[src/rtl/dmem_arb_pkg.sv]
// Shared types and constants for the data-memory arbiter slice.
package dmem_arb_pkg;

  typedef enum logic [1:0] {
    ST_IDLE   = 2'd0,
    ST_ACCESS = 2'd1,
    ST_RESP   = 2'd2
  } state_e;

  typedef enum logic {
    OWN_CPU = 1'b0,
    OWN_DMA = 1'b1
  } owner_e;

  localparam int unsigned RO_ADDR0_DEF = 24;  // USR status cell
  localparam int unsigned RO_ADDR1_DEF = 25;  // UDRR receive-data cell

  function automatic owner_e other_owner(input owner_e o);
    return (o == OWN_CPU) ? OWN_DMA : OWN_CPU;
  endfunction

endpackage

[src/rtl/dmem_arbiter_if.sv]
// Bundle of CPU, DMA and memory-side signals around the arbiter.
interface dmem_arbiter_if #(
  parameter int ADDR_W = 32,
  parameter int DATA_W = 32
) ();

  logic              cpu_req;
  logic              cpu_we;
  logic [ADDR_W-1:0] cpu_addr;
  logic [DATA_W-1:0] cpu_wdata;
  logic              cpu_ack;
  logic              cpu_err;
  logic [DATA_W-1:0] cpu_rdata;

  logic              dma_req;
  logic              dma_we;
  logic [ADDR_W-1:0] dma_addr;
  logic [DATA_W-1:0] dma_wdata;
  logic              dma_ack;
  logic              dma_err;
  logic [DATA_W-1:0] dma_rdata;

  logic [ADDR_W-1:0] mem_addr;
  logic [DATA_W-1:0] mem_wdata;
  logic              mem_we;
  logic              mem_re;
  logic [DATA_W-1:0] mem_rdata;

  modport slave (
    input  cpu_req, cpu_we, cpu_addr, cpu_wdata,
    output cpu_ack, cpu_err, cpu_rdata,
    input  dma_req, dma_we, dma_addr, dma_wdata,
    output dma_ack, dma_err, dma_rdata,
    output mem_addr, mem_wdata, mem_we, mem_re,
    input  mem_rdata
  );

  modport master (
    output cpu_req, cpu_we, cpu_addr, cpu_wdata,
    input  cpu_ack, cpu_err, cpu_rdata,
    output dma_req, dma_we, dma_addr, dma_wdata,
    input  dma_ack, dma_err, dma_rdata,
    input  mem_addr, mem_wdata, mem_we, mem_re,
    output mem_rdata
  );

endinterface

[src/rtl/dmem_arb_grant.sv]
// Grant decision: a lone requester wins; on a tie the pointer side wins.
module dmem_arb_grant
  import dmem_arb_pkg::*;
(
  input  logic   i_cpu_req,
  input  logic   i_dma_req,
  input  owner_e i_pointer,
  output owner_e o_owner
);

  always_comb begin
    o_owner = OWN_CPU;
    if (i_cpu_req && i_dma_req) begin
      o_owner = i_pointer;
    end else if (i_dma_req) begin
      o_owner = OWN_DMA;
    end
  end

endmodule

[src/rtl/dmem_arbiter.sv]
// CPU/DMA data-memory arbiter: IDLE -> ACCESS -> RESP, one access per 3 cycles.
// Define DMEM_ARB_RR_EN for round-robin ties; default build is fixed CPU priority.
module dmem_arbiter
  import dmem_arb_pkg::*;
#(
  parameter int          ADDR_W   = 32,
  parameter int          DATA_W   = 32,
  parameter int unsigned RO_ADDR0 = RO_ADDR0_DEF,
  parameter int unsigned RO_ADDR1 = RO_ADDR1_DEF
) (
  input logic           clk,
  input logic           rst,
  dmem_arbiter_if.slave bus
);

  state_e            r_state;
  state_e            w_state_nxt;
  owner_e            r_owner;
  owner_e            w_win;
  owner_e            w_ptr;
  logic              r_we;
  logic              r_err;
  logic [ADDR_W-1:0] r_addr;
  logic [DATA_W-1:0] r_wdata;
  logic [DATA_W-1:0] r_cpu_rdata;
  logic [DATA_W-1:0] r_dma_rdata;
  logic              w_grant;
  logic              w_access;
  logic              w_resp;
  logic              w_ro;

`ifdef DMEM_ARB_RR_EN
  owner_e r_ptr;

  always_ff @(posedge clk) begin
    if (rst) begin
      r_ptr <= OWN_CPU;
    end else if (w_grant) begin
      r_ptr <= other_owner(w_win);
    end
  end

  assign w_ptr = r_ptr;
`else
  assign w_ptr = OWN_CPU;
`endif

  dmem_arb_grant u_grant (
    .i_cpu_req (bus.cpu_req),
    .i_dma_req (bus.dma_req),
    .i_pointer (w_ptr),
    .o_owner   (w_win)
  );

  always_ff @(posedge clk) begin
    if (rst) begin
      r_state <= ST_IDLE;
    end else begin
      r_state <= w_state_nxt;
    end
  end

  always_comb begin
    w_state_nxt = r_state;
    w_grant     = 1'b0;
    w_access    = 1'b0;
    w_resp      = 1'b0;
    case (r_state)
      ST_IDLE: begin
        if (bus.cpu_req || bus.dma_req) begin
          w_grant     = 1'b1;
          w_state_nxt = ST_ACCESS;
        end
      end
      ST_ACCESS: begin
        w_access    = 1'b1;
        w_state_nxt = ST_RESP;
      end
      ST_RESP: begin
        w_resp      = 1'b1;
        w_state_nxt = ST_IDLE;
      end
      default: w_state_nxt = ST_IDLE;
    endcase
  end

  assign w_ro = (r_addr == ADDR_W'(RO_ADDR0)) || (r_addr == ADDR_W'(RO_ADDR1));

  // Requests are latched only at grant, so requesters may drop req early.
  always_ff @(posedge clk) begin
    if (rst) begin
      r_owner     <= OWN_CPU;
      r_we        <= 1'b0;
      r_err       <= 1'b0;
      r_addr      <= '0;
      r_wdata     <= '0;
      r_cpu_rdata <= '0;
      r_dma_rdata <= '0;
    end else begin
      if (w_grant) begin
        r_owner <= w_win;
        r_err   <= 1'b0;
        if (w_win == OWN_CPU) begin
          r_we    <= bus.cpu_we;
          r_addr  <= bus.cpu_addr;
          r_wdata <= bus.cpu_wdata;
        end else begin
          r_we    <= bus.dma_we;
          r_addr  <= bus.dma_addr;
          r_wdata <= bus.dma_wdata;
        end
      end
      if (w_access) begin
        r_err <= r_we && w_ro;
        if (!r_we) begin
          if (r_owner == OWN_CPU) begin
            r_cpu_rdata <= bus.mem_rdata;
          end else begin
            r_dma_rdata <= bus.mem_rdata;
          end
        end
      end
    end
  end

  // rst gates the strobes directly so a reset in ACCESS commits no write
  // and a reset in RESP produces no ack.
  assign bus.mem_addr  = r_addr;
  assign bus.mem_wdata = r_wdata;
  assign bus.mem_we    = w_access && r_we && !w_ro && !rst;
  assign bus.mem_re    = w_access && !r_we && !rst;

  assign bus.cpu_ack   = w_resp && !rst && (r_owner == OWN_CPU);
  assign bus.dma_ack   = w_resp && !rst && (r_owner == OWN_DMA);
  assign bus.cpu_err   = bus.cpu_ack && r_err;
  assign bus.dma_err   = bus.dma_ack && r_err;
  assign bus.cpu_rdata = r_cpu_rdata;
  assign bus.dma_rdata = r_dma_rdata;

endmodule

[src/flat_wrapper.sv]
// flat-port wrapper written by rule: the top's interface ports become plain ports
module dmem_arbiter_flat import dmem_arb_pkg::*;
#(
  parameter int          ADDR_W   = 32,
  parameter int          DATA_W   = 32,
  parameter int unsigned RO_ADDR0 = RO_ADDR0_DEF,
  parameter int unsigned RO_ADDR1 = RO_ADDR1_DEF
)
  (clk, rst, bus_cpu_req, bus_cpu_we, bus_cpu_addr, bus_cpu_wdata, bus_cpu_ack, bus_cpu_err, bus_cpu_rdata, bus_dma_req, bus_dma_we, bus_dma_addr, bus_dma_wdata, bus_dma_ack, bus_dma_err, bus_dma_rdata, bus_mem_addr, bus_mem_wdata, bus_mem_we, bus_mem_re, bus_mem_rdata);
  dmem_arbiter_if #(.ADDR_W(ADDR_W), .DATA_W(DATA_W)) bus_i ();
  input logic clk;
  input logic rst;
  input wire logic [$bits(bus_i.cpu_req)-1:0] bus_cpu_req;
  input wire logic [$bits(bus_i.cpu_we)-1:0] bus_cpu_we;
  input wire logic [$bits(bus_i.cpu_addr)-1:0] bus_cpu_addr;
  input wire logic [$bits(bus_i.cpu_wdata)-1:0] bus_cpu_wdata;
  output wire logic [$bits(bus_i.cpu_ack)-1:0] bus_cpu_ack;
  output wire logic [$bits(bus_i.cpu_err)-1:0] bus_cpu_err;
  output wire logic [$bits(bus_i.cpu_rdata)-1:0] bus_cpu_rdata;
  input wire logic [$bits(bus_i.dma_req)-1:0] bus_dma_req;
  input wire logic [$bits(bus_i.dma_we)-1:0] bus_dma_we;
  input wire logic [$bits(bus_i.dma_addr)-1:0] bus_dma_addr;
  input wire logic [$bits(bus_i.dma_wdata)-1:0] bus_dma_wdata;
  output wire logic [$bits(bus_i.dma_ack)-1:0] bus_dma_ack;
  output wire logic [$bits(bus_i.dma_err)-1:0] bus_dma_err;
  output wire logic [$bits(bus_i.dma_rdata)-1:0] bus_dma_rdata;
  output wire logic [$bits(bus_i.mem_addr)-1:0] bus_mem_addr;
  output wire logic [$bits(bus_i.mem_wdata)-1:0] bus_mem_wdata;
  output wire logic [$bits(bus_i.mem_we)-1:0] bus_mem_we;
  output wire logic [$bits(bus_i.mem_re)-1:0] bus_mem_re;
  input wire logic [$bits(bus_i.mem_rdata)-1:0] bus_mem_rdata;
  assign bus_i.cpu_req = bus_cpu_req;
  assign bus_i.cpu_we = bus_cpu_we;
  assign bus_i.cpu_addr = bus_cpu_addr;
  assign bus_i.cpu_wdata = bus_cpu_wdata;
  assign bus_cpu_ack = bus_i.cpu_ack;
  assign bus_cpu_err = bus_i.cpu_err;
  assign bus_cpu_rdata = bus_i.cpu_rdata;
  assign bus_i.dma_req = bus_dma_req;
  assign bus_i.dma_we = bus_dma_we;
  assign bus_i.dma_addr = bus_dma_addr;
  assign bus_i.dma_wdata = bus_dma_wdata;
  assign bus_dma_ack = bus_i.dma_ack;
  assign bus_dma_err = bus_i.dma_err;
  assign bus_dma_rdata = bus_i.dma_rdata;
  assign bus_mem_addr = bus_i.mem_addr;
  assign bus_mem_wdata = bus_i.mem_wdata;
  assign bus_mem_we = bus_i.mem_we;
  assign bus_mem_re = bus_i.mem_re;
  assign bus_i.mem_rdata = bus_mem_rdata;
  dmem_arbiter #(.ADDR_W(ADDR_W), .DATA_W(DATA_W), .RO_ADDR0(RO_ADDR0), .RO_ADDR1(RO_ADDR1)) u_core (.clk(clk), .rst(rst), .bus(bus_i));
endmodule
[config.mk]
export PLATFORM = asap7
export DESIGN_NAME = dmem_arbiter_flat
export DESIGN_NICKNAME = d
export VERILOG_FILES = /design/src/rtl/dmem_arb_pkg.sv /design/src/rtl/dmem_arbiter_if.sv /design/src/rtl/dmem_arb_grant.sv /design/src/rtl/dmem_arbiter.sv /design/src/flat_wrapper.sv
export SDC_FILE = /design/constraint.sdc
export NUM_CORES = 1
export LEC_CHECK = 0
export ABC_AREA = 1
export BUFFER_PORTS_ARGS = -buffer_cell BUFx2_ASAP7_75t_R
export CAP_MARGIN = 5
export CORE_MARGIN = 1
export CORE_UTILIZATION = 50
export CORNER = BC
export CTS_CLUSTER_SIZE = 16
export DETAILED_ROUTE_END_ITERATION = 12
export PLACE_DENSITY = 0.9
export SYNTH_ARGS = -nofsm -noshare
export SYNTH_HDL_FRONTEND = slang
export SYNTH_HIERARCHICAL = 1
export SYNTH_MINIMUM_KEEP_SIZE = 0
export SYNTH_SLANG_ARGS = --single-unit
[constraint.sdc]
# times in ps, capacitances in fF
create_clock -name clk -period 250 [get_ports clk]
set_input_delay 75 -clock clk [delete_from_list [all_inputs] [get_ports clk]]
set_output_delay 75 -clock clk [all_outputs]
set_load 2 [all_outputs]
== Yosys cells after proc, flatten, opt, wreduce, memory -nomap -nowiden ==
Cells that the tools add are included.

* Input bits: 166
* Flip-flop bits (word level): 133

* Eq/ne operators: 5
* Reduce and logical (&&, ||, !) cells: 21
* Multiplexer cells: 13
* Bitwise logic cells: 2

{| class="wikitable"
|+ Operators by type and width
! kind !! number
|-
| $eq 32x5->1 const B || 2
|-
| $mux 32 || 2
|-
| $logic_and 1x1->1 || 12
|-
| $mux 1 || 9
|-
| $reduce_and 3->1 || 2
|-
| $pmux 2 s2 || 1
|-
| $logic_not 1->1 || 3
|-
| $eq 2x1->1 const B || 1
|-
| $eq 2x2->1 const B || 1
|-
| $logic_not 2->1 || 1
|-
| $logic_or 1x1->1 || 2
|-
| $mux 2 || 1
|-
| $ne 2x1->1 const B || 1
|-
| $not 1->1 || 2
|-
| $reduce_bool 2->1 || 1
|}

== Longest topological paths before layout ==
Gate-level depths: netlist of the first run.

* Word-level depth: 5
* Mapped depth: 7

== Hierarchy ==
The synthesis of the first run kept the hierarchy.

{| class="wikitable"
|+ By module, submodules not included
! module !! cells an instance !! sequential area each (um2) !! area an instance (um2) !! times used
|-
| dmem_arbiter || 796 || 38.783 || 98.430 || 1
|-
| dmem_arb_grant || 3 || 0.000 || 0.233 || 1
|}

== Worst setup path after synthesis of the first run ==
Ideal clock, no wire load.

* Path type: input-to-output
* Start point: input port rst
* End point: output port bus_mem_re
* Stages: 4
* Arrival time: 159.0 ps
* Setup slack: 16.0 ps
* Buffers on the path: 3
* Required time: 175.0 ps
* Cell sequence: BUFx2 BUFx2 BUFx2 NOR2x1

* Cells in the longest elaborated chain, start to end: 2

{| class="wikitable"
|+ Ends and longest elaborated chain
! element !! line !! RTL
|-
| start, declared || flat_wrapper.sv:12 || <nowiki>input logic rst;</nowiki>
|-
| $logic_not 1->1 || dmem_arbiter.sv:131 || <nowiki>assign bus.mem_re = w_access && !r_we && !rst;</nowiki>
|-
| $logic_and 1x1->1 || dmem_arbiter.sv:131 ||
|-
| end, declared || flat_wrapper.sv:30 || <nowiki>output wire logic [$bits(bus_i.mem_re)-1:0] bus_mem_re;</nowiki>
|}

No other way between the ends.

== Worst setup path after layout of the first run ==
* Start point: register u_core.r_addr[4], in the netlist u_core/bus.mem_addr[4]
* End point: output port bus_mem_we

* Cells in the longest elaborated chain, start to end: 5

{| class="wikitable"
|+ Ends and longest elaborated chain
! element !! line !! RTL
|-
| start, declared || dmem_arbiter.sv:23 || <nowiki>logic [ADDR_W-1:0] r_addr;</nowiki>
|-
| start signal, assigned || dmem_arbiter.sv:105 || <nowiki>r_addr <= bus.cpu_addr;</nowiki>
|-
| start signal, assigned || dmem_arbiter.sv:109 || <nowiki>r_addr <= bus.dma_addr;</nowiki>
|-
| $eq 32x5->1 || dmem_arbiter.sv:87 || <nowiki>assign w_ro = (r_addr == ADDR_W'(RO_ADDR0)) || (r_addr == ADDR_W'(RO_ADDR1));</nowiki>
|-
| $logic_or 1x1->1 * || dmem_arbiter.sv:87 ||
|-
| $logic_not 1->1 * || dmem_arbiter.sv:130 || <nowiki>assign bus.mem_we = w_access && r_we && !w_ro && !rst;</nowiki>
|-
| $logic_and 1x1->1 * (2 in a row) || dmem_arbiter.sv:130 ||
|-
| end, declared || flat_wrapper.sv:29 || <nowiki>output wire logic [$bits(bus_i.mem_we)-1:0] bus_mem_we;</nowiki>
|}

Every way passes the cells marked *; elsewhere a longest branch is shown, timed or not.

==> out/metrics.csv, run 1 <==
stage;metric;value;unit
layout;synthToLayoutAreaGrowth;31.77;%
routing;wl_m2;786;um
layout;final_core_utilization;67.51;%
grt;grt_overflow_total;0;
routing;m3WireLength;1020;um
sta;endpoints_failing_setup;3;
cts;h-tree-depth;4;
layout;final_layout_size_suffix_gt1_share;41.18;%
grt;groute.usage.overall;10.74;%
critical_path;path_delay_family;simple AND/OR/NAND/NOR gates;
grt;grt_pass1_vias;7564;
cts;worstSkewPairLatency;61;ps
power;power.total;2532;uW
floorplanning;dieArea;257.5;um^2
critical_path;timing.rr.end;u_core/bus.dma_rdata[9];
critical_path;worst_path_most_repeated_cell;NAND2x1_ASAP7_75t_R;
sta;worstMarginPinSlew;384.7;ps
critical_path;crit_path_start_kind;register;
critical_path;r2r.worst_path.cells;8;
yosys;synthTopCellsByCount;167 x INVx1_ASAP7_75t_R, 133 x AOI21x1_ASAP7_75t_R, 133 x DFFHQNx1_ASAP7_75t_R, 76 x NOR2x1_ASAP7_75t_R, 70 x AND2x2_ASAP7_75t_R;
cts;cts_buffers;17;
yosys;number_of_instances_in_the_synthesized_netlist;799;
sta;achievable-frequency;3773;MHz
critical_path;critPathMaxStageDelay;39;ps
yosys;yosys.cell_count.top_type;INVx1_ASAP7_75t_R;
critical_path;reg_to_reg_setup_timing_slack;44;ps
critical_path;critical_path.cell_chain;INVx1 -> NAND2x1 -> NOR2x1 -> NAND2x1 -> NOR2x1 -> NAND2x1 -> AND2x2 -> BUFx6f;
power;total_leakage_power;0.07440;uW
sta;worst_slew_margin_rel;-20.22;%
yosys;number_of_storage_elements_in_the_synthesis_netlist;133;
routing;drtPass1Iterations;4;
sta;worst_hold_slack;28.60;ps
critical_path;worst_setup_path_end_kind;output port;
layout;finish.net_count;1271;
sta;final.period_utilization;106.0;%
routing;remaining_drc_errors;0;
sta;period_minus_slack;265.0;ps
run_status;run_status;finished with violations;
critical_path;critical_path.n_buffers_inverters;2;
routing;drt-initial-drc-count;124;
yosys;synthesis.nets;965;
critical_path;biggest_fanout_along_the_worst_timing_path;2;
routing;via_count;7609;
routing;ant_nets;0;
run_status;violations;slew limit, setup timing;
power;power_per_cell_area;19480;nW/um^2
sta;final_slew_viol_count;55;
flow_run;maxCapViolations;0;
critical_path;critical_path_class;reg2out;
grt;grt_first_pass_wirelength;3624;um
floorplanning;pin_count;300;
critical_path;slowest_stage;DFFHQNx1_ASAP7_75t_R;
min_path;whs_path_depth;3;
routing;avgRoutedWirePerCell;1.857;um
yosys;synth_sequential_area_ratio;39.31;%
power;power.ir.vdd_worst;0.007763;V
floorplanning;initial_cell_density_of_the_core;51.23;%
yosys;synth.area.top_cells;DFFHQNx1_ASAP7_75t_R 39%, AOI21x1_ASAP7_75t_R 16%, AOI211x1_ASAP7_75t_R 11%, INVx1_ASAP7_75t_R 7.4%, NOR2x1_ASAP7_75t_R 6.7%;
sta;finalClockSkew;3.557;ps
yosys;synth_top_flop_cell;DFFHQNx1_ASAP7_75t_R;
yosys;count_of_cell_types_in_the_netlist;19;
yosys;ys_warns;34;
critical_path;timing.rr.start;u_core/r_state[1];
cts;clock_path_buffers;2;
sta;rsz_0062_raised_after_global_routing;yes;
routing;route.m4.wl;333;um
sta;hold_viol;0;
sta;worst_slack;-15.02;ps
cts;cts_tree;built;
floorplanning;die_w;16.05;um
yosys;share_of_yosys_cell_area_claimed_by_the_top_area_cell_type;39.31;%
min_path;worstHoldPathType;in2reg;
cts;numClockSinks;133;
placed_design;io_buffer_count;299;
yosys;async_s_r_ff_share_synth;0;%
floorplanning;fp.coreArea;192.6;um^2
cts;cts.clk_slew.worst_paths;13;ps
yosys;avgSynthCellArea;0.1235;um^2
layout;finalInstanceArea;130.0;um^2
grt;largest_net_degree_at_the_start_of_global_routing;131;
floorplanning;die_y;16.05;um
cts;total_of_hold_buffers_inserted_after_clock_tree_synthesis;0;
placed_design;hpwl;1769;um
floorplanning;std_cell_rows;51;
yosys;synthDominantAreaCellType;DFFHQNx1_ASAP7_75t_R;
routing;routed_wire_length;2264;um
critical_path;arrival;190;ps
cts;clock_tree.root_cell;BUFx4_ASAP7_75t_R;
critical_path;worst_ep_required_time;175;ps
routing;drt-vias-per-instance;6.242;
min_path;hold_path_startpoint;bus_cpu_wdata[12];
layout;antenna_cells;0;
placed_design;globalplace.congestion;0.5810;
layout;layout_filler_cell_count;955;
yosys;netlist_area;98.66;um^2
min_path;hold_end;u_core/bus.mem_wdata[12];
placed_design;detailed_place.area;122.0;um^2
[worst max-delay path by stage]
stage | start | endpoint | slack (ps) | cells after the start
CTS | u_core/bus.mem_addr[4] | bus_mem_we | -21 | 8
floorplan | rst | bus_mem_re | 16 | 4
detailed placement | rst | bus_cpu_err | 11 | 5
global route | u_core/bus.mem_addr[4] | bus_mem_we | -25 | 8
global placement | rst | bus_cpu_err | 12 | 5
finish | u_core/bus.mem_addr[4] | bus_mem_we | -15 | 8
[sequential cells by signal (all words and copies together), names as in the netlist]
| signal | flops |
|---|---|
| u_core/bus.cpu_rdata | 32 |
| u_core/bus.mem_wdata | 32 |
| u_core/bus.mem_addr | 32 |
| u_core/r_we | 1 |
| u_core/r_owner | 1 |
| u_core/bus.dma_rdata | 32 |
| u_core/r_err | 1 |
| u_core/r_state | 2 |
[through the flow]
stage,std cells,setup TNS [ps],setup WS [ps]
floorplan,799,0,15.99
global placement,1166,0,12.12
detailed placement,1166,0,10.55
CTS,1211,-20.83,-20.83
global route,1219,-55.03,-24.60
finish,1219,-28.08,-15.02
[report_power, final]
group / leakage (uW) / switching (uW) / total (uW) / internal [uW]
clock network: 0.00550 / 347 / 952 / 605
logic: 0.0473 / 342 / 621 / 279
registers: 0.0216 / 42.9 / 959 / 917
[cells in the final DEF (no fill, tap or decap), types with 2 or more instances in the layout]
cell type / count
INVx3_ASAP7_75t_R: 5
OA21x2_ASAP7_75t_R: 4
BUFx2_ASAP7_75t_R: 294
INVx1_ASAP7_75t_R: 164
AND2x2_ASAP7_75t_R: 70
AOI211x1_ASAP7_75t_R: 62
NOR2x1_ASAP7_75t_R: 75
BUFx10_ASAP7_75t_R: 16
DFFHQNx1_ASAP7_75t_R: 131
NOR2x2_ASAP7_75t_R: 4
AO21x1_ASAP7_75t_R: 65
INVx2_ASAP7_75t_R: 5
BUFx4f_ASAP7_75t_R: 2
NAND2x1_ASAP7_75t_R: 21
BUFx3_ASAP7_75t_R: 33
AOI21x1_ASAP7_75t_R: 133
DFFHQNx2_ASAP7_75t_R: 2
INVx6_ASAP7_75t_R: 2
BUFx24_ASAP7_75t_R: 3
BUFx6f_ASAP7_75t_R: 16
AND4x1_ASAP7_75t_R: 2
[layer usage]
| layer | vias to the layer above | GRT usage, % | share of wire [%] |
|---|---|---|---|
| M1 | 3126 | - | - |
| M2 | 3808 | 22.02 | 35 |
| M3 | 531 | 19.82 | 45 |
| M4 | 144 | 7.470 | 15 |
| M5 | 0 | 3.704 | 5.5 |
| M6 | 0 | 0 | 0 |
| M7 | - | 0 | 0 |
[cell type report]
cell class	count	area [um^2]	share of cell area [%]
clock inverters	7	0.6269	0.4822
clock buffers	24	5.220	4.015
repair buffers	342	26.58	20.44
well taps	102	2.974	2.288
tie cells	1	0.04374	0.03364
flip-flops and latches	133	38.81	29.85
inverters	170	7.538	5.798
multi-input cells	440	48.22	37.09
[timing repair]
| action | 4_1_cts | 5_1_grt |
|---|---|---|
| setup buffers | 15 | 8 |
| setup endpoints to repair | 5 | 4 |
| hold endpoints to repair | 0 | 0 |
| resized for setup | 4 | 6 |
| pin swaps | 2 | 6 |
[cell families (layout without fill, tap and decap cells)]
| family | count (synthesis) | count (layout) | share of synthesized area [%] |
|---|---|---|---|
| buffers and inverters | 225 | 543 | 11.84 |
| and+or+nand+nor | 175 | 175 | 15.80 |
| DFF | 133 | 133 | 39.31 |
| AOI/OAI and AO/OA | 265 | 265 | 33.01 |
| other | 1 | 1 | 0.04433 |
[worst min-delay path, cell delays in order]
cell	delay, ps
BUFx2_ASAP7_75t_R	11
AOI21x1_ASAP7_75t_R	9
AOI21x1_ASAP7_75t_R	6
No activity file was read; power rests on OpenSTA's default activity.
==> run 2: changes to the inputs <==
Settings changed: CORE_UTILIZATION 50 to 51, PLACE_DENSITY 0.9 to 0.92.
==> out/metrics.csv, run 2 (synthesis gave the netlist of run 1 again) <==
stage;metric;value;unit;change
routing;routed_wire_length;2261;um;-0.13%
floorplanning;initial_cell_density_of_the_core;51.63;%;+0.40 points
critical_path;arrival;195;ps;+5 ps
grt;largest_net_degree_at_the_start_of_global_routing;93;;-29%
cts;clock_tree.root_cell;BUFx4_ASAP7_75t_R;;
layout;final_layout_size_suffix_gt1_share;40.65;%;-0.53 points
sta;finalClockSkew;4.474;ps;+0.9165 ps
critical_path;worst_path_most_repeated_cell;NAND2x1_ASAP7_75t_R;;
floorplanning;fp.coreArea;191.1;um^2;-0.77%
min_path;hold_end;u_core/bus.mem_wdata[31];;
layout;most_frequent_standard_cell_in_the_layout_excluding_fill_and_tap_cells;BUFx2_ASAP7_75t_R;;
placed_design;hpwl;1757;um;-0.66%
grt;grt_first_pass_wirelength;3584;um;-1.1%
cts;cts_buffers;17;;unchanged
power;power.ir.vdd_worst;0.006341;V;-18%
grt;grt_overflow_total;0;;unchanged
critical_path;worst_setup_path_end_kind;output port;;
sta;rsz_0062_raised_after_global_routing;yes;;
layout;most-common-layout-cells;294 x BUFx2_ASAP7_75t_R, 164 x INVx1_ASAP7_75t_R, 133 x AOI21x1_ASAP7_75t_R;;
routing;drt-initial-drc-count;116;;-6.5%
routing;route.m4.wl;340;um;+2.1%
sta;hold_viol;0;;unchanged
critical_path;reg_to_reg_setup_timing_slack;22;ps;-22 ps
layout;finish.net_count;1262;;-0.71%
sta;final_slew_viol_count;0;;-100%
placed_design;globalplace.congestion;0.5816;;+0.10%
sta;worstMarginPinSlew;252.8;ps;-131.9 ps
critical_path;critical_path.n_buffers_inverters;2;;unchanged
grt;grt_pass1_vias;7616;;+0.69%
cts;numClockSinks;133;;unchanged
cts;clock_path_buffers;2;;unchanged
critical_path;path_delay_family;simple AND/OR/NAND/NOR gates;;
min_path;worstHoldPathType;in2reg;;
grt;groute.usage.overall;11.02;%;+0.29 points
sta;achievable-frequency;3709;MHz;-1.7%
routing;via_count;7555;;-0.71%
placed_design;place_worst_setup_slack;11.25;ps;+0.7017 ps
run_status;violations;setup timing;;
power;power.total;2537;uW;+0.17%
routing;ant_nets;0;;unchanged
routing;remaining_drc_errors;0;;unchanged
sta;worst_slack;-19.59;ps;-4.575 ps
placed_design;post-place-cells;1162;;-0.34%
critical_path;critPathMaxStageDelay;39;ps;about the same
layout;synthToLayoutAreaGrowth;31.00;%;
placed_design;io_buffer_count;299;;unchanged
min_path;whs_path_depth;3;;unchanged
floorplanning;pin_count;300;;unchanged
power;power_per_cell_area;19630;nW/um^2;+0.76%
critical_path;critical_path_class;reg2out;;
critical_path;slowest_stage;DFFHQNx1_ASAP7_75t_R;;
critical_path;timing.rr.end;u_core/bus.mem_wdata[22];;
layout;fin_cells;1209;;-0.82%
floorplanning;die_w;15.91;um;-0.87%
cts;h-tree-depth;4;;unchanged
cts;worstSkewPairLatency;61;ps;about the same
routing;wl_m2;773;um;-1.7%
routing;drt-vias-per-instance;6.249;;+0.11%
critical_path;crit_path_start_kind;register;;
floorplanning;std_cell_rows;51;;unchanged
min_path;hold_path_startpoint;bus_cpu_wdata[31];;
flow_run;maxCapViolations;0;;unchanged
floorplanning;die_y;15.91;um;-0.87%
sta;final.period_utilization;107.8;%;+1.8 points
critical_path;worst_ep_required_time;175;ps;about the same
critical_path;biggest_fanout_along_the_worst_timing_path;2;;unchanged
power;total_leakage_power;0.07352;uW;-1.2%
critical_path;critical_path.cell_chain;INVx1 -> NAND2x1 -> NOR2x1 -> NAND2x1 -> NOR2x1 -> NAND2x1 -> AND2x2 -> BUFx3;;
layout;layout_filler_cell_count;890;;-6.8%
sta;period_minus_slack;269.6;ps;+4.575 ps
run_status;run_status;finished with violations;;
layout;final_core_utilization;67.64;%;+0.13 points
sta;endpoints_failing_setup;2;;-1
routing;avgRoutedWirePerCell;1.870;um;+0.69%
routing;drtPass1Iterations;4;;unchanged
sta;worst_slew_margin_rel;20.99;%;+41 points
cts;cts.clk_slew.worst_paths;12;ps;about the same
critical_path;timing.rr.start;u_core/r_state[1];;
cts;cts_tree;built;;
floorplanning;dieArea;253.1;um^2;-1.7%
layout;antenna_cells;0;;unchanged
critical_path;r2r.worst_path.cells;5;;-3
routing;m3WireLength;1001;um;-1.9%
-- run 2: cell types whose count changed in the layout (fill, tap and decap cells not counted) --
cell                previous run  this run
BUFx12_ASAP7_75t_R             1         2
BUFx24_ASAP7_75t_R             3         4
BUFx4f_ASAP7_75t_R             2         1
BUFx6f_ASAP7_75t_R            16        10
BUFx3_ASAP7_75t_R             33        28
-- run 2: final cells by class --
class                           instances  area, um^2  share of cell area, %
Sequential cell                       133       38.81                  30.03
Clock inverter                          7      0.6269                 0.4851
Multi-Input combinational cell        440       48.22                  37.30
Timing Repair Buffer                  333       25.78                  19.94
Inverter                              170       7.538                  5.832
Tie cell                                1     0.04374                0.03384
Clock buffer                           23       5.263                  4.072
Tap cell                              102       2.974                  2.301
-- run 2: worst max-delay path by stage --
stage                           startpoint          end  slack, ps  depth (start not counted)
floorplan                              rst   bus_mem_re         16                          4
global placement                       rst  bus_cpu_err         12                          5
detailed placement                     rst  bus_cpu_err         11                          5
CTS                 u_core/bus.mem_addr[4]   bus_mem_we        -21                          8
global route        u_core/bus.mem_addr[8]   bus_mem_we        -28                          7
finish              u_core/bus.mem_addr[4]   bus_mem_we        -20                          8
-- run 2: tightest hold or removal path, delay by kind of cell --
| kind | cells | cell delay, ps |
|---|---|---|
| AOI/OAI and AO/OA | 2 | 15 |
| buffers and inverters | 1 | 11 |
-- run 2: per-stage QoR --
step	hold slack (ps)	cell area [um^2]	setup TNS (ps)
4_1_cts	26.51	128.9	-26.76
3_5_place_dp	44.98	121.8	0
6_report	27.54	129.3	-23.59
5_1_grt	24.34	129.3	-42.47
2_1_floorplan	42.73	98.66	0
3_3_place_gp	43.60	121.8	0
-- run 2: repair_timing --
item / 4_1_cts / 5_1_grt
setup endpoints to repair: 5 / 4
hold buffers: 0 / 0
resized for setup: 6 / 2
pin swaps: 2 / 5
setup buffers: 13 / 4
-- run 2: where the power goes --
group          internal, uW  leakage [uW]  switching [uW]  total (uW)
logic                   271        0.0463             339         611
clock network           617       0.00559             348         966
registers               916        0.0216            43.9         960
total                  1810        0.0735             731        2540
-- run 2: per-layer routing --
metal | track usage, % | up-vias | part of all wire (%)
M5 | 4.327 | 0 | 6.5
M6 | 0 | 0 | 0
M7 | 0 | - | 0
M3 | 20.39 | 529 | 44
M2 | 22.45 | 3770 | 34
M4 | 7.304 | 149 | 15
M1 | - | 3107 | -
==> run 3: changes to the inputs <==
Settings changed: RECOVER_POWER set to 25.
==> out/metrics.csv, run 3 (synthesis gave the netlist of run 1 again) <==
stage;metric;value;unit;change
run_status;run_status;finished with violations;;
run_status;violations;capacitance limit, slew limit, setup timing;;
layout;most_frequent_standard_cell_in_the_layout_excluding_fill_and_tap_cells;BUFx2_ASAP7_75t_R;;
layout;multi_input_area;48.04;um^2;-0.36%
sta;final_slew_viol_count;18;;+18
placed_design;post-place-cells;1162;;unchanged
critical_path;timing.rr.start;u_core/r_state[1];;
layout;final_layout_size_suffix_gt1_share;40.29;%;-0.36 points
critical_path;crit_path_start_kind;register;;
sta;rsz_0062_raised_after_global_routing;yes;;
floorplanning;pin_count;300;;unchanged
sta;worst_slew_margin_rel;-2.489;%;-23 points
placed_design;hpwl;1757;um;unchanged
layout;final_core_utilization;67.27;%;-0.37 points
routing;routed_wire_length;2264;um;+0.13%
floorplanning;initial_cell_density_of_the_core;51.63;%;unchanged
layout;finish.net_count;1262;;unchanged
sta;timing.setup.tns;-344.1;ps;-320.5 ps
floorplanning;die_y;15.91;um;unchanged
min_path;worstHoldPathType;in2reg;;
cts;cts_buffers;17;;unchanged
sta;finalClockSkew;4.511;ps;+0.03706 ps
power;power_per_cell_area;19700;nW/um^2;+0.39%
routing;avgRoutedWirePerCell;1.873;um;+0.13%
cts;h-tree-depth;4;;unchanged
floorplanning;fp.coreArea;191.1;um^2;unchanged
critical_path;biggest_fanout_along_the_worst_timing_path;2;;unchanged
flow_run;maxCapViolations;1;;+1
power;total_leakage_power;0.07272;uW;-1.1%
cts;cts.clk_slew.worst_paths;12;ps;about the same
layout;fin_cells;1209;;unchanged
cts;total_of_hold_buffers_inserted_after_clock_tree_synthesis;0;;unchanged
routing;route.m4.wl;341;um;+0.29%
layout;most-common-layout-cells;299 x BUFx2_ASAP7_75t_R, 165 x INVx1_ASAP7_75t_R, 133 x AOI21x1_ASAP7_75t_R;;
routing;ant_nets;0;;unchanged
sta;hold_viol;0;;unchanged
cts;clock_path_buffers;2;;unchanged
cts;numClockSinks;133;;unchanged
critical_path;worst_ep_required_time;175;ps;about the same
routing;topRoutingLayerUsed;M5;;
sta;worst_slack;-20.08;ps;-0.4850 ps
floorplanning;dieArea;253.1;um^2;unchanged
routing;drt-vias-per-instance;6.270;;+0.33%
routing;via_count;7580;;+0.33%
routing;m3WireLength;1005;um;+0.40%
floorplanning;die_w;15.91;um;unchanged
grt;grt_first_pass_wirelength;3584;um;unchanged
routing;drt-initial-drc-count;122;;+5.2%
critical_path;timing.critical_path.from;u_core/bus.mem_addr[4];;
critical_path;arrival;195;ps;about the same
placed_design;globalplace.congestion;0.5816;;unchanged
sta;worstMarginPinSlew;328.0;ps;+75.14 ps
critical_path;critical_path_class;reg2out;;
sta;endpoints_failing_setup;50;;+48
critical_path;worst_setup_path_end_kind;output port;;
routing;remaining_drc_errors;0;;unchanged
layout;layout.area.seq;38.81;um^2;unchanged
layout;layout_filler_cell_count;893;;+0.34%
routing;wl_m2;772;um;-0.13%
grt;largest_net_degree_at_the_start_of_global_routing;93;;unchanged
sta;period_minus_slack;270.1;ps;+0.4850 ps
cts;clock_tree.root_cell;BUFx4_ASAP7_75t_R;;
floorplanning;std_cell_rows;51;;unchanged
placed_design;io_buffer_count;299;;unchanged
layout;antenna_cells;0;;unchanged
grt;grt_pass1_vias;7616;;unchanged
layout;synthToLayoutAreaGrowth;30.29;%;
routing;drtPass1Iterations;4;;unchanged
power;power.ir.vdd_worst;0.006337;V;about the same
sta;final.period_utilization;108.0;%;+0.19 points
grt;groute.usage.overall;11.02;%;unchanged
cts;worstSkewPairLatency;61;ps;about the same
grt;grt_overflow_total;0;;unchanged
min_path;hold_path_startpoint;bus_cpu_wdata[31];;
sta;achievable-frequency;3703;MHz;-0.18%
cts;cts_tree;built;;
==> run 3: metal layers <==
metal,GRT usage (%),up-vias
M3,20.39,533
M6,0,0
M4,7.304,149
M7,0,-
M1,-,3107
M5,4.327,0
M2,22.45,3791
==> run 3: worst paths after layout <==
path | cells after the start | endpoint | slack (ps)
max reg2reg | 5 | u_core/bus.mem_wdata[22] | -7
min | 3 | u_core/bus.mem_wdata[31] | 28
max | 8 | bus_mem_we | -20
min reg2reg | 2 | u_core/bus.mem_wdata[21] | 46
==> run 3: stage by stage <==
stage	hold WS (ps)	total power (uW)	area, um^2	worst slack [ps]
floorplan	42.73	1392	98.66	15.99
global placement	43.60	1570	121.8	12.38
detailed placement	44.98	1578	121.8	11.25
CTS	26.51	2541	128.9	-21.07
global route	24.34	2595	128.6	-27.64
finish	27.54	2533	128.6	-20.08
==> run 3: cell type report <==
cell class / count / share of cell area (%)
inverter: 170 / 5.852
clock inverter: 7 / 0.4877
tap: 102 / 2.314
timing repair buffer: 333 / 19.66
tie: 1 / 0.03403
clock buffer: 23 / 4.094
multi-input combinational: 440 / 37.37
sequential: 133 / 30.19
==> run 3: report_power, final <==
group	switching [uW]	internal (uW)	leakage, uW
sequential	43.4	916	0.0216
combinational	338	269	0.0455
clock	349	617	0.00559
==> run 3: timing repair <==
action,in CTS,in global routing
setup buffers,13,4
resized for setup,6,2
pin swaps,2,5
endpoints found under the setup margin,5,4
==> run 3: critical path, stage by stage (launching register included) <==
cell	delay (ps)
DFFHQNx1_ASAP7_75t_R	40
INVx1_ASAP7_75t_R	11
NAND2x1_ASAP7_75t_R	10
NOR2x1_ASAP7_75t_R	11
NAND2x1_ASAP7_75t_R	12
NOR2x1_ASAP7_75t_R	10
NAND2x1_ASAP7_75t_R	11
AND2x2_ASAP7_75t_R	16
BUFx3_ASAP7_75t_R	13
